==> config.mk <==
export PLATFORM = ihp-sg13g2
export DESIGN_NAME = swin_conf_decoder
export DESIGN_NICKNAME = d
export VERILOG_FILES = /design/src/rtl/swin_conf_decoder.sv
export SDC_FILE = /design/constraint.sdc
export NUM_CORES = 1
export LEC_CHECK = 0
export BUFFER_PORTS_ARGS = -buffer_cell sg13g2_buf_2
export CORE_AREA = 25 25 308 311
export DETAILED_ROUTE_END_ITERATION = 8
export DIE_AREA = 0 0 333 336
export GPL_TIMING_DRIVEN = 0
export PLACE_DENSITY = 0.63
export RECOVER_POWER = 100
export SYNTH_ARGS = -nofsm -noshare
export SYNTH_HDL_FRONTEND = slang
export SYNTH_SLANG_ARGS = --single-unit
==> constraint.sdc <==
create_clock -name clk -period 1.62 [get_ports clk]
set_input_delay 0.324 -clock clk [delete_from_list [all_inputs] [get_ports clk]]
set_output_delay 0.324 -clock clk [all_outputs]
set_load 0.02 [all_outputs]
==> src/rtl/swin_conf_decoder.sv <==
// Config-driven sliding-window writer: fetches entries from config BRAM and
// scatters incoming pixel beats into rotating line-buffer bank rows.
module swin_conf_decoder #(
   parameter int PIX_W       = 8,
   parameter int LANES       = 8,
   parameter int BANKS       = 3,
   parameter int CYC_W       = 8,
   parameter int CONF_ADDR_W = 9,
   parameter int CONF_BRAM_W = 72
) (
   input  logic                           clk,
   input  logic                           rst,
   input  logic                           dec_en,
   input  logic                           restart,
   output logic [CONF_ADDR_W-1:0]         conf_bram_rd_addr,
   input  logic [CONF_BRAM_W-1:0]         conf_bram_rd_data,
   input  logic                           pix_in_vld,
   input  logic [LANES*PIX_W-1:0]         pix_in_data,
   output logic                           pix_in_rdy,
   output logic [BANKS*2*LANES*PIX_W-1:0] wr_data,
   output logic [BANKS*2*LANES-1:0]       wr_data_mask,
   output logic [BANKS-1:0]               wr_data_en,
   output logic                           entry_done,
   output logic                           frame_done
);
   localparam int OFS_W  = $clog2(LANES);
   localparam int ROW_W  = 2*LANES*PIX_W;
   localparam int SLOT_W = 2*LANES;
   localparam int FLD_W  = OFS_W + BANKS + CYC_W + 1;

   localparam logic [1:0] S_IDLE  = 2'd0;
   localparam logic [1:0] S_FETCH = 2'd1;
   localparam logic [1:0] S_LOAD  = 2'd2;
   localparam logic [1:0] S_RUN   = 2'd3;

   logic [1:0]             state_q, state_d;
   logic [CONF_ADDR_W-1:0] addr_q, addr_d;
   logic [CYC_W-1:0]       cnt_q, cnt_d;
   logic [OFS_W-1:0]       ofs_q, ofs_d;
   logic [BANKS-1:0]       sel_q, sel_d;
   logic                   ret_q, ret_d;

   logic [BANKS*ROW_W-1:0]  wr_data_q, wr_data_d;
   logic [BANKS*SLOT_W-1:0] wr_mask_q, wr_mask_d;
   logic [BANKS-1:0]        wr_en_q, wr_en_d;
   logic                    entry_done_q, entry_done_d;
   logic                    frame_done_q, frame_done_d;

   logic [OFS_W-1:0] c_ofs;
   logic [BANKS-1:0] c_ord;
   logic [CYC_W-1:0] c_cyc;
   logic             c_ret;
   logic             unused_conf_hi;

   assign c_ofs = conf_bram_rd_data[OFS_W-1:0];
   assign c_ord = conf_bram_rd_data[OFS_W +: BANKS];
   assign c_cyc = conf_bram_rd_data[OFS_W+BANKS +: CYC_W];
   assign c_ret = conf_bram_rd_data[OFS_W+BANKS+CYC_W];
   assign unused_conf_hi = ^conf_bram_rd_data[CONF_BRAM_W-1:FLD_W];

   logic xfer, last, out_vld;
   logic [ROW_W-1:0]  row;
   logic [SLOT_W-1:0] mrow;

   assign pix_in_rdy = (state_q == S_RUN);
   assign xfer       = pix_in_vld & pix_in_rdy;
   assign last       = xfer & (cnt_q == '0);
   // a restart in the same cycle cancels the write side-effects of that beat
   assign out_vld    = xfer & ~restart;
   assign row        = ROW_W'(pix_in_data) << (ofs_q * PIX_W);
   assign mrow       = SLOT_W'({LANES{1'b1}}) << ofs_q;

   always_comb begin
      state_d = state_q;
      addr_d  = addr_q;
      cnt_d   = cnt_q;
      ofs_d   = ofs_q;
      sel_d   = sel_q;
      ret_d   = ret_q;
      case (state_q)
         S_IDLE:  if (dec_en) state_d = S_FETCH;
         S_FETCH: state_d = S_LOAD;
         S_LOAD: begin
            ofs_d   = c_ofs;
            sel_d   = (c_ord == '0) ? BANKS'(1) : c_ord;
            cnt_d   = c_cyc;
            ret_d   = c_ret;
            state_d = S_RUN;
         end
         S_RUN: begin
            if (last) begin
               addr_d  = ret_q ? '0 : addr_q + CONF_ADDR_W'(1);
               state_d = dec_en ? S_FETCH : S_IDLE;
            end else if (xfer) begin
               cnt_d = cnt_q - CYC_W'(1);
               sel_d = {sel_q[0], sel_q[BANKS-1:1]};
            end
         end
         default: state_d = S_IDLE;
      endcase
      if (restart) begin
         addr_d  = '0;
         cnt_d   = '0;
         sel_d   = '0;
         state_d = dec_en ? S_FETCH : S_IDLE;
      end
   end

   always_comb begin
      wr_data_d = '0;
      wr_mask_d = '0;
      wr_en_d   = '0;
      for (int b = 0; b < BANKS; b++) begin
         if (out_vld && sel_q[b]) begin
            wr_data_d[b*ROW_W +: ROW_W]   = row;
            wr_mask_d[b*SLOT_W +: SLOT_W] = mrow;
            wr_en_d[b]                    = 1'b1;
         end
      end
      entry_done_d = last & ~restart;
      frame_done_d = last & ~restart & ret_q;
   end

   always_ff @(posedge clk) begin
      if (rst) begin
         state_q      <= S_IDLE;
         addr_q       <= '0;
         cnt_q        <= '0;
         ofs_q        <= '0;
         sel_q        <= '0;
         ret_q        <= 1'b0;
         wr_data_q    <= '0;
         wr_mask_q    <= '0;
         wr_en_q      <= '0;
         entry_done_q <= 1'b0;
         frame_done_q <= 1'b0;
      end else begin
         state_q      <= state_d;
         addr_q       <= addr_d;
         cnt_q        <= cnt_d;
         ofs_q        <= ofs_d;
         sel_q        <= sel_d;
         ret_q        <= ret_d;
         wr_data_q    <= wr_data_d;
         wr_mask_q    <= wr_mask_d;
         wr_en_q      <= wr_en_d;
         entry_done_q <= entry_done_d;
         frame_done_q <= frame_done_d;
      end
   end

   assign conf_bram_rd_addr = addr_q;
   assign wr_data           = wr_data_q;
   assign wr_data_mask      = wr_mask_q;
   assign wr_data_en        = wr_en_q;
   assign entry_done        = entry_done_q;
   assign frame_done        = frame_done_q;
endmodule

After elaboration in Yosys (flattened, before gate mapping)
Cells that the tools add are included.
{"block": "classes", "bitwise_logic": 9, "n_mul": 0, "mux": 16, "magnitude_cmp": 0, "reduce_logical": 14, "shifts": 2, "n_div": 0, "add_sub_neg": 2, "n_eq_ne": 7}
{"cell": "<< shifter 64 x 6 -> 128 bit", "n": 1}
{"cell": "two-way mux 8 bit", "n": 2}
{"cell": "one-hot mux 8 bit (2 select lines)", "n": 1}
{"cell": "<< shifter 8 x 3 -> 16 bit (first input constant)", "n": 1}
{"cell": "adder 9 x 1 -> 9 bit (second input constant)", "n": 1}
{"cell": "two-way mux 3 bit", "n": 3}
{"cell": "two-way mux 9 bit", "n": 1}
{"cell": "logical NOT 8 bit", "n": 1}
{"cell": "one-hot mux 2 bit (4 select lines)", "n": 1}
{"cell": "OR reduction 2 bit", "n": 4}
{"cell": "subtractor 8 x 1 -> 8 bit (second input constant)", "n": 1}
{"cell": "two-way mux 2 bit", "n": 3}
{"cell": "one-hot mux 3 bit (2 select lines)", "n": 1}
{"cell": "AND 1 bit", "n": 5}
{"cell": "== test 2 bit (second input constant)", "n": 2}
{"cell": "two-way mux 1 bit", "n": 4}
{"cell": "NOT 1 bit", "n": 4}
{"cell": "AND reduction 2 bit", "n": 2}
{"cell": "logical AND 1 bit", "n": 3}
{"cell": "logical NOT 3 bit", "n": 1}
{"cell": "!= test 3 x 2 -> 1 bit (second input constant)", "n": 1}
{"cell": "!= test 3 bit (second input constant)", "n": 1}
{"cell": "AND reduction 3 bit", "n": 1}
{"cell": "== test 2 x 1 -> 1 bit (second input constant)", "n": 1}
{"cell": "4 further kinds", "n": 4}
{"block": "totals", "out_inout_bits": 447, "latchBits": 0, "mem_count": 0, "mem_bits_ro": 0, "register_bits": 463, "ramBits": 0}

Longest topological paths before layout
Gate-level depths: netlist of run 1.
{"block": "depth", "word_depth": 6, "mapped_depth": 10}

Worst setup path after synthesis of run 1
No wires, ideal clock.
{"block": "synth_path", "kind": "input-to-reg", "from": "in rst", "to": "reg wr_data_q[128], in the netlist wr_data[128]", "slack_ns": 0.496, "setup_time_ns": 0.120, "t_required_ns": 1.500, "stages": 9, "path_buffers": 4, "arrival_ns": 1.004, "path_cell_list": "buf_2 nor2_2 nand4_1 buf_4 inv_8 nand2_2 buf_8 buf_16 nor2_2"}
{"block": "synth_via", "elab_chain_len": 1}
{"element": "start: declaration", "line": "12", "rtl": "input logic rst,"}
{"element": "OR reduction 2 bit (no source line)"}
{"element": "end signal: assignment", "line": "144", "rtl": "wr_data_q <= wr_data_d;"}
{"element": "end: declaration", "line": "43", "rtl": "logic [BANKS*ROW_W-1:0] wr_data_q, wr_data_d;"}
No other way between the ends.
A chain may end at the register's enable or synchronous reset.

Worst setup path after layout of run 1
{"block": "layout_path", "from": "reg ofs_q[0]", "to": "reg wr_data_q[76], in the netlist wr_data[76]"}
{"block": "layout_via", "elab_chain_len": 1}
{"element": "start: declaration", "line": "39", "rtl": "logic [OFS_W-1:0] ofs_q, ofs_d;"}
{"element": "start signal: assignment", "line": "141", "rtl": "ofs_q <= ofs_d;"}
{"element": "<< shifter 64 x 6 -> 128 bit", "line": "70", "rtl": "assign row = ROW_W'(pix_in_data) << (ofs_q * PIX_W);"}
No other way between the ends.

==> results of run 1 <==
[state kept, by name, indices dropped and copies added, names as in the netlist]
signal             count
cnt_q                  8
conf_bram_rd_addr      9
entry_done             1
frame_done             1
ofs_q                  3
ret_q                  1
sel_q                  3
state_q                2
wr_data              360
wr_data_en             3
wr_data_mask          45
[path summary, 6_finish.rpt]
check | slack [ns] | end | cells past startpoint
worst max-delay path | 0.04 | wr_data[76] | 9
worst min-delay path | 0.22 | ret_q | 3
worst max register to register | 0.04 | wr_data[76] | 9
worst min register to register | 0.31 | sel_q[1] | 2
[synthesized netlist by cell type, types with 24 or more instances]
cell type        number
sg13g2_a22oi_1       46
sg13g2_buf_1         33
sg13g2_dfrbpq_1     436
sg13g2_buf_8         30
sg13g2_nand3_1       27
sg13g2_nor2_1       212
sg13g2_mux4_1        24
sg13g2_buf_4         30
sg13g2_mux2_1        90
sg13g2_nor2_2        29
sg13g2_nand2_1       29
sg13g2_and2_1       163
[metrics by stage]
step / utilization, % / hold WS, ns
2_1_floorplan: - / 0.279
3_3_place_gp: 49.4 / 0.309
3_5_place_dp: 50.1 / 0.312
4_1_cts: 54.1 / 0.152
5_1_grt: 52.8 / 0.173
6_report: 52.8 / 0.222
[area by class of cell]
type / count / area, µm² / share of cell area, %
repair buffers: 603 / 4650 / 11.0
clock inverters: 1 / 10.9 / 0.0258
plain buffers: 115 / 1470 / 3.47
multi-input cells: 747 / 8160 / 19.3
inverters: 33 / 301 / 0.713
flip-flops and latches: 436 / 21400 / 50.5
clock buffers: 65 / 2950 / 6.98
tie cells: 463 / 3360 / 7.95
[cell families after synthesis]
group / count (synthesis)
AOI/OAI and AO/OA: 85
buffers and inverters: 148
other: 2
DFF: 436
muxes: 114
and+or+nand+nor: 548
[metal layers]
metal	vias to the layer above	part of all wire [%]	track usage, %	wire (µm)
Metal3	277	45	17.5	42800
Metal5	-	0.080	0	76
Metal2	5951	52	26.4	49600
Metal4	4	2.9	0.404	2760
Metal1	6532	-	-	-
[timing repair]
action | 4_1_cts | 5_1_grt
setup buffers | 14 | 9
gates resized for setup | 24 | 14
setup endpoints to repair | 237 | 179
pin swaps | 13 | 9
[where the power goes]
group / switching [mW] / internal (mW) / total, mW
combinational: 0.541 / 0.282 / 0.824
sequential: 0.00329 / 14.6 / 14.6
clock: 3.08 / 5.83 / 8.92
[worst max-delay path, cell delays in order, from the launching register on]
cell and delay [ns]:
sg13g2_dfrbpq_1 0.18, sg13g2_buf_8 0.08, sg13g2_buf_8 0.08, sg13g2_buf_4 0.16, sg13g2_buf_8 0.11, sg13g2_buf_4 0.16, sg13g2_mux4_1 0.35, sg13g2_a22oi_1 0.14
sg13g2_buf_1 0.14, sg13g2_nor2_1 0.05
==> results.md, run 1 <==
* Most frequent cells in the layout: 535 x sg13g2_buf_1, 436 x sg13g2_dfrbpq_1, 436 x sg13g2_tiehi
* # port buffers at 502
* TritonCTS clock tree: done
* XOR/XNOR share of the synthesized area at 0%
* Post-detailed-route count of antenna-violating nets at 0
* Design Power at 24.3 mW
* Post-synthesis register bit count at 436
* Via count of the routed design at 12,764
* Number of max-fanout violations in the final report at 0
* Multiplexer share of the synthesized area at 8.06%
* Reg-to-Reg Start: ofs_q[0]
* Global-route total usage across every layer at 10.9%
* Slew of the pin with the lowest slew margin at 0.423 ns
* Unrepaired setup endpoints after global routing: false
* Number of ports placed on the die boundary at 588
* Leakage power at 2590 nW
* H-Tree Level Count at 3
* Highest net fanout along the worst path at 8
* Fin. max-slew vios at 0
* Buffer type at the clock tree root: sg13g2_buf_16
* Detailed-routing iteration count for the pre-antenna-repair pass at 4
* Setup TNS at 0 ns
* Pin count of the biggest net entering global routing at 9
* Power per cell area at 576 mW/mm²
* Sequential area share after synthesis at 67.5%
* Worst Min Path Start: conf_bram_rd_data[14]
* Synth Area per Inst at 23.7 µm²
* Setup crit start kind: flip-flop
* Final Hold Fails at 0
* Number of buffers created by CTS at 64
* Post-CTS Hold Fix Bufs at 0
* Req. time, crit path at 1.78 ns
* Main area contributors after synthesis: sg13g2_dfrbpq_1 68%, sg13g2_mux2_1 5.2%, sg13g2_nor2_1 4.9%
* Post-DP Area at 0.0401 mm²
* Instance count after placement with tap cells included at 2,374
* Area share of and/or/nand/nor cells after synthesis at 15.1%
* Starting density of the core at 39.5%
* Fraction of synthesized cell area taken by the top area cell type at 67.5%
* Post-route insts no fill at 2,463
* Largest family of logic cells by synthesized area: simple AND/OR/NAND/NOR gates
* Final Critical Period at 1.58 ns
* Maximum buffer depth of the clock tree at 3
* Finished Cell Area at 0.0423 mm²
* Distinct cell type count after synthesis at 39
* Global placer's final weighted congestion at 0.616
* Clock-pin slew on the worst setup and hold paths at 0.03 ns
* Diodes inserted at 0
* Final WS setup at 0.0442 ns
* Global-route wire length before repair at 128,000 µm
* Insertion delay to the later sink of the worst-skew pair at 0.29 ns
* Max cap viols at 0
* Share of layout cells above drive strength 1 at 12.1%
* Total Wirelength at 95,300 µm
* Yosys top cell by area: sg13g2_dfrbpq_1
* Dpl hpwl at 80,500 µm
* Area grow syn2layout at 33.6%
* Layout Nets at 2,604
* Summed instance area of the synthesized netlist at 0.0316 mm²
* TritonCTS sink count at 436
* Worst-case headroom to the max-slew limit at 83.1%
* Setup violations, final at 0
* Critical Path Sink Type: flip-flop
* Via count of the first global-routing pass at 13,211
* Die area at 0.112 mm²
* Worst Path Arrival at 1.74 ns
* Tapcell Cnt at 0
* Number of cell rows at 75
* Kind of path behind the tightest hold check: in2reg
* Total gr overflow at 0
* Total number of yosys warnings at 1
* Die X-Extent at 333 µm
* Vertical extent of the die at 336 µm
* Standard cell core area at 0.0800 mm²
* Commonest non-fill, non-tap cell in the layout: sg13g2_buf_1
* Worst slack at placement at -0.407 ns
* Post-Syn Instances at 1,333
* Outcome: complete, no violations
* Predominant post-synthesis flop cell: sg13g2_dfrbpq_1
* CP Class: reg2reg
* Worst Clk Skew at 0.00676 ns
* Number of antenna violations at the first check in global routing at 0
* Final-layout fill cell count at 4,521
* Period utilisation layout at 97.3%
* DRC violation count after routing at 0
* First-iteration detailed-routing DRC count at 642
* Fmax at 0.635 GHz
* Via-to-Cell Ratio at 5.18
* Compound-gate portion of the synthesized area at 2.85%
* Routed wire length per instance at 38.7 µm
* Maximum ir drop on the vdd rail at 18,600 µV
* Launch point of the worst path: ofs_q[0]
Power figures use the tool's default switching activity.
==> inputs of run 2 (changes only) <==
Settings changed: PLACE_DENSITY 0.63 to 0.66.
Clock period 1.62 ns to 1.4 ns, I/O delays scaled along.
==> results.md, run 2 (synthesis results as in run 1) <==
* Most frequent cells in the layout: 513 x sg13g2_buf_1, 436 x sg13g2_tiehi, 434 x sg13g2_dfrbpq_1
* Insertion delay to the later sink of the worst-skew pair at 0.29 ns (about the same)
* Max cap viols at 0 (unchanged)
* Post-CTS Hold Fix Bufs at 0 (unchanged)
* Outcome: complete, no violations
* Vertical extent of the die at 336 µm (unchanged)
* Final cell utilization of the core at 53.7% (+0.86 points)
* Share of layout cells above drive strength 1 at 14.5% (+2.4 points)
* Fin. max-slew vios at 0 (unchanged)
* Global placer's final weighted congestion at 0.618 (+0.37%)
* Total gr overflow at 0 (unchanged)
* Routed wire length per instance at 38.4 µm (-0.82%)
* Starting density of the core at 39.5% (unchanged)
* Global-route total usage across every layer at 10.8% (-0.068 points)
* Number of cell rows at 75 (unchanged)
* Period utilisation layout at 97.0% (-0.26 points)
* TritonCTS sink count at 436 (unchanged)
* Die area at 0.112 mm² (unchanged)
* Total Wirelength at 95,300 µm (about the same)
* Instance count after placement with tap cells included at 2,374 (unchanged)
* Worst-case hold slack at 0.160 ns (-0.0619 ns)
* First-iteration detailed-routing DRC count at 887 (+38%)
* Critical Path Sink Type: flip-flop
* Setup TNS at 0 ns (unchanged)
* Number of flip-flops under the largest register name at 360 (unchanged)
* Area grow syn2layout at 35.8%
* Clock-pin slew on the worst setup and hold paths at 0.03 ns (about the same)
* Die X-Extent at 333 µm (unchanged)
* Number of buffers created by CTS at 64 (unchanged)
* Setup violations, final at 0 (unchanged)
* Leakage power at 2560 nW (-1.1%)
* DRC violation count after routing at 0 (unchanged)
* Power per cell area at 657 mW/mm² (+14%)
* Standard cell core area at 0.0800 mm² (unchanged)
* Maximum ir drop on the vdd rail at 17,100 µV (-7.9%)
* Final Hold Fails at 0 (unchanged)
* Tapcell Cnt at 0 (unchanged)
* TritonCTS clock tree: done
* Slew of the pin with the lowest slew margin at 0.281 ns (-0.142 ns)
* Req. time, crit path at 1.56 ns (-0.22 ns)
* Worst-case headroom to the max-slew limit at 88.8% (+5.7 points)
* Via-to-Cell Ratio at 5.20 (+0.39%)
* Layout Nets at 2,626 (+0.84%)
* Pin count of the biggest net entering global routing at 9 (unchanged)
* Highest net fanout along the worst path at 8 (unchanged)
* Global-route wire length before repair at 127,000 µm (-0.56%)
* Dpl hpwl at 80,300 µm (-0.29%)
* Post-detailed-route count of antenna-violating nets at 0 (unchanged)
* Post-route insts no fill at 2,485 (+0.89%)
* CP Class: reg2reg
* H-Tree Level Count at 3 (unchanged)
* Final Critical Period at 1.36 ns (-0.218 ns)
* Via count of the first global-routing pass at 13,281 (+0.53%)
* Worst Path Arrival at 1.52 ns (-0.22 ns)
* Fmax at 0.736 GHz (+16%)
* Setup crit start kind: flip-flop
* Diodes inserted at 0 (unchanged)
* Number of max-fanout violations in the final report at 0 (unchanged)
* Number of antenna violations at the first check in global routing at 0 (unchanged)
* Maximum buffer depth of the clock tree at 3 (unchanged)
* Kind of path behind the tightest hold check: in2reg
* Detailed-routing iteration count for the pre-antenna-repair pass at 5 (+1)
* Via count of the routed design at 12,928 (+1.3%)
* Buffer type at the clock tree root: sg13g2_buf_16
* Worst Clk Skew at 0.00609 ns (-0.000669 ns)
* Number of ports placed on the die boundary at 588 (unchanged)
* # port buffers at 502 (unchanged)
* Commonest non-fill, non-tap cell in the layout: sg13g2_buf_1
-- run 2: changes by cell type in the layout (fill, tap and decap cells not counted), sizes merged --
cell	change
dlygate4sd1	-2
buf	+24
-- run 2: area by class of cell --
class	instances	area (µm²)
Timing Repair Buffer	625	5200
Buffer	115	1590
Sequential cell	436	21400
Multi-Input combinational cell	747	8190
Inverter	33	285
Clock buffer	65	2950
Clock inverter	1	10.9
Fill cell	4465	37100
Tie cell	463	3360
-- run 2: worst paths after layout --
kind / from / to / slack (ns) / cells after the start
max reg2reg: ofs_q[1] / wr_data[343] / 0.04 / 8
min: conf_bram_rd_data[14] / ret_q / 0.16 / 3
min reg2reg: cnt_q[6] / cnt_q[6] / 0.32 / 2
max: ofs_q[1] / wr_data[343] / 0.04 / 8
-- run 2: stage by stage --
step / power (mW) / instance area, µm² / worst slack (ns)
2_1_floorplan: 17.6 / 35000 / 0.320
3_3_place_gp: 17.9 / 39500 / 0.0519
3_5_place_dp: 17.9 / 40100 / -0.635
4_1_cts: 28.2 / 43600 / 0.000250
5_1_grt: 28.8 / 42900 / -0.00269
6_report: 28.2 / 42900 / 0.0417
-- run 2: metal layers --
metal,wire length [µm],share of wire [%],GRT usage [%],vias to the layer above
Metal4,3590,3.8,0.538,15
Metal5,154,0.16,0,-
Metal2,49000,51,26.3,5963
Metal3,42600,45,17.3,353
Metal1,-,-,-,6597
-- run 2: power by group --
group          internal [mW]  switching, mW
Combinational          0.353          0.636
Sequential              16.9        0.00380
Clock                   6.75           3.58
-- run 2: timing repair --
action | CTS | global route
resized for setup | 79 | 57
endpoints found under the hold margin | 0 | 0
pin swaps | 33 | 11
endpoints found under the setup margin | 351 | 253
setup buffers | 37 | 8
-- run 2: critical path: stages, from the launching register on --
cell and delay [ns]:
sg13g2_dfrbpq_1 0.18, sg13g2_buf_8 0.08, sg13g2_buf_8 0.07, sg13g2_buf_4 0.12, sg13g2_buf_4 0.12, sg13g2_buf_4 0.14
sg13g2_mux4_1 0.21, sg13g2_a22oi_1 0.21, sg13g2_nor2_1 0.09
==> inputs of run 3 (changes only) <==
Settings changed: PLACE_DENSITY 0.66 to 0.68.
==> results.md, run 3 (synthesis results as in run 1) <==
* Outcome: complete, no violations
* H-Tree Level Count at 3 (unchanged)
* Maximum buffer depth of the clock tree at 3 (unchanged)
* Pin count of the biggest net entering global routing at 9 (unchanged)
* Via count of the routed design at 13,055 (+0.98%)
* Slew of the pin with the lowest slew margin at 0.305 ns (+0.0245 ns)
* Standard cell core area at 0.0800 mm² (unchanged)
* Leakage power at 2560 nW (about the same)
* Clock share of power at 36.6% (about the same)
* # port buffers at 502 (unchanged)
* Fin. max-slew vios at 0 (unchanged)
* Req. time, crit path at 1.57 ns (about the same)
* Maximum cell stage delay along the critical path at 0.23 ns (+0.02 ns)
* Most utilized layer in the global route result: Metal2
* Global-route total usage across every layer at 10.9% (+0.15 points)
* Routed wire length per instance at 38.6 µm (+0.52%)
* Die X-Extent at 333 µm (unchanged)
* Setup crit start kind: flip-flop
* Die area at 0.112 mm² (unchanged)
* Total Wirelength at 96,200 µm (+0.93%)
* Global-route track usage on Metal4 at 0.873% (+0.34 points)
* Highest net fanout along the worst path at 8 (unchanged)
* Commonest non-fill, non-tap cell in the layout: sg13g2_buf_1
* Setup violations, final at 0 (unchanged)
* Vertical extent of the die at 336 µm (unchanged)
* Metal2 routed wirelength after detailed routing at 49,200 µm (+0.33%)
* Reg-to-Reg Start: ofs_q[1]
* Post-CTS Hold Fix Bufs at 0 (unchanged)
* Share of layout cells above drive strength 1 at 15.2% (+0.66 points)
* CP Class: reg2reg
* Dpl hpwl at 80,700 µm (+0.53%)
* First-iteration detailed-routing DRC count at 916 (+3.3%)
* Maximum ir drop on the vdd rail at 16,100 µV (-5.9%)
* Finished Cell Area at 0.0433 mm² (+0.85%)
* Capturing instance or port of the critical path: wr_data[56]
* Number of antenna violations at the first check in global routing at 0 (unchanged)
* Most frequent cells in the layout: 509 x sg13g2_buf_1, 436 x sg13g2_tiehi, 435 x sg13g2_dfrbpq_1
* Critical Path Sink Type: flip-flop
* Max cap viols at 0 (unchanged)
* Number of cell rows at 75 (unchanged)
* Number of max-fanout violations in the final report at 0 (unchanged)
* Library cell appearing most often on the critical path: sg13g2_mux2_1
* Clock-pin slew on the worst setup and hold paths at 0.03 ns (about the same)
* Hold Path Depth at 3 (unchanged)
* Starting density of the core at 39.5% (unchanged)
* Metal2 Track Usage GR at 26.5% (+0.24 points)
* Global placer's final weighted congestion at 0.622 (+0.63%)
* Worst Clk Skew at 0.0118 ns (+0.00576 ns)
* Global-route wire length before repair at 129,000 µm (+1.5%)
* DRC violation count after routing at 0 (unchanged)
* Final-layout fill cell count at 4,394 (-1.6%)
* Worst Path Arrival at 1.55 ns (+0.03 ns)
* Worst path cell trace: buf_8 -> buf_8 -> buf_2 -> mux2_1 -> mux2_1 -> mux2_1 -> and2_1
* Launch point of the worst path: ofs_q[1]
* Total internal power at 24.0 mW (about the same)
* Buffer type at the clock tree root: sg13g2_buf_16
* Number of flip-flops under the largest register name at 360 (unchanged)
* Via count of the first global-routing pass at 13,350 (+0.52%)
* Fraction of power consumed by sequential logic at 59.9% (about the same)
* Layout Nets at 2,636 (+0.38%)
* Number of buffers created by CTS at 64 (unchanged)
* Area grow syn2layout at 37.0%
* Routed wire length on Metal4 at 4060 µm (+13%)
* Tapcell Cnt at 0 (unchanged)
* Kind of path behind the tightest hold check: in2reg
* Post-detailed-route count of antenna-violating nets at 0 (unchanged)
* Number of ports placed on the die boundary at 588 (unchanged)
* Metal3 WL at 42,900 µm (+0.81%)
* Via-to-Cell Ratio at 5.23 (+0.58%)
* TritonCTS clock tree: done
* Worst-case headroom to the max-slew limit at 87.8% (-0.98 points)
* Instance count after placement with tap cells included at 2,374 (unchanged)
* Critical register-to-register path endpoint: wr_data[56]
* Post-DP Area at 0.0401 mm² (unchanged)
* TritonCTS sink count at 436 (unchanged)
* Period utilisation layout at 98.3% (+1.2 points)
* Net Sw Frac at 14.9% (-0.028 points)
* Fmax at 0.727 GHz (-1.3%)
* Net switching power at 4.21 mW (-0.18%)
* Slack of the worst reg-to-reg path at 0.02 ns (-0.02 ns)
* Total gr overflow at 0 (unchanged)
* Detailed-routing iteration count for the pre-antenna-repair pass at 5 (unchanged)
* Metal3 demand-to-capacity share in global routing at 17.4% (+0.081 points)
* Power per cell area at 651 mW/mm² (-0.84%)
* Final Critical Period at 1.38 ns (+0.0174 ns)
* Insertion delay to the later sink of the worst-skew pair at 0.29 ns (about the same)
* Final Hold Fails at 0 (unchanged)
* Share of total power in combinational logic at 3.5% (about the same)
* Post-route insts no fill at 2,495 (+0.40%)
* Diodes inserted at 0 (unchanged)
* Max stage delay cell, worst path: sg13g2_mux2_1
* R2r worst-path depth at 7 (-1)
run 3: per-stage QoR:
step	hold slack, ns	setup slack [ns]	utilization, %	setup TNS [ns]	power, mW
global placement	0.306	0.0466	49.4	0	17.9
floorplan	0.279	0.320	-	0	17.6
detailed placement	0.305	-0.678	50.1	-108.29	17.9
global route	0.114	-0.00342	54.1	-0.00354	28.8
finish	0.163	0.0243	54.1	0	28.2
CTS	0.115	0.000355	54.7	0	28.2
run 3: how the worst min path moves through the flow:
stage	from	to	slack (ns)
floorplan	sel_q[2]	sel_q[2]	0.28
global placement	sel_q[2]	sel_q[2]	0.31
detailed placement	sel_q[2]	sel_q[2]	0.30
CTS	conf_bram_rd_data[14]	ret_q	0.11
global route	conf_bram_rd_data[14]	ret_q	0.11
finish	conf_bram_rd_data[14]	ret_q	0.16
run 3: final cells by class:
| class | instances | area [µm²] | share of cell area [%] |
|---|---|---|---|
| clock buffers | 65 | 2950 | 6.81 |
| plain buffers | 115 | 1670 | 3.85 |
| inverters | 33 | 274 | 0.633 |
| tie cells | 463 | 3360 | 7.76 |
| multi-input cells | 747 | 8210 | 18.9 |
| clock inverters | 1 | 10.9 | 0.0251 |
| flip-flops and latches | 436 | 21400 | 49.3 |
| repair buffers | 635 | 5480 | 12.7 |
run 3: metal layers:
layer | vias to the layer above | part of all wire (%)
Metal5 | - | 0.059
Metal4 | 10 | 4.2
Metal3 | 387 | 45
Metal2 | 6050 | 51
Metal1 | 6608 | -
run 3: critical path: cells and delay by family, from the launching register on:
| family | cells | cell delay, ns |
|---|---|---|
| buf+inv | 3 | 0.32 |
| flops | 1 | 0.18 |
| mux | 3 | 0.64 |
| simple gates | 1 | 0.10 |
run 3: what timing repair did:
action | in CTS | in global routing
gates resized for setup | 112 | 58
pin swaps | 32 | 12
setup endpoints to repair | 367 | 245
setup buffers | 37 | 18
run 3: power by group through the flow:
stage | clock [mW] | combinational, mW | sequential (mW)
after CTS | 10.4 | 0.937 | 16.9
after floorplan | 0 | 0.550 | 17.0
after global routing | 10.8 | 1.08 | 16.9
after global placement | 0 | 0.870 | 17.0
after detailed placement | 0 | 0.900 | 17.0
final | 10.3 | 0.998 | 16.9
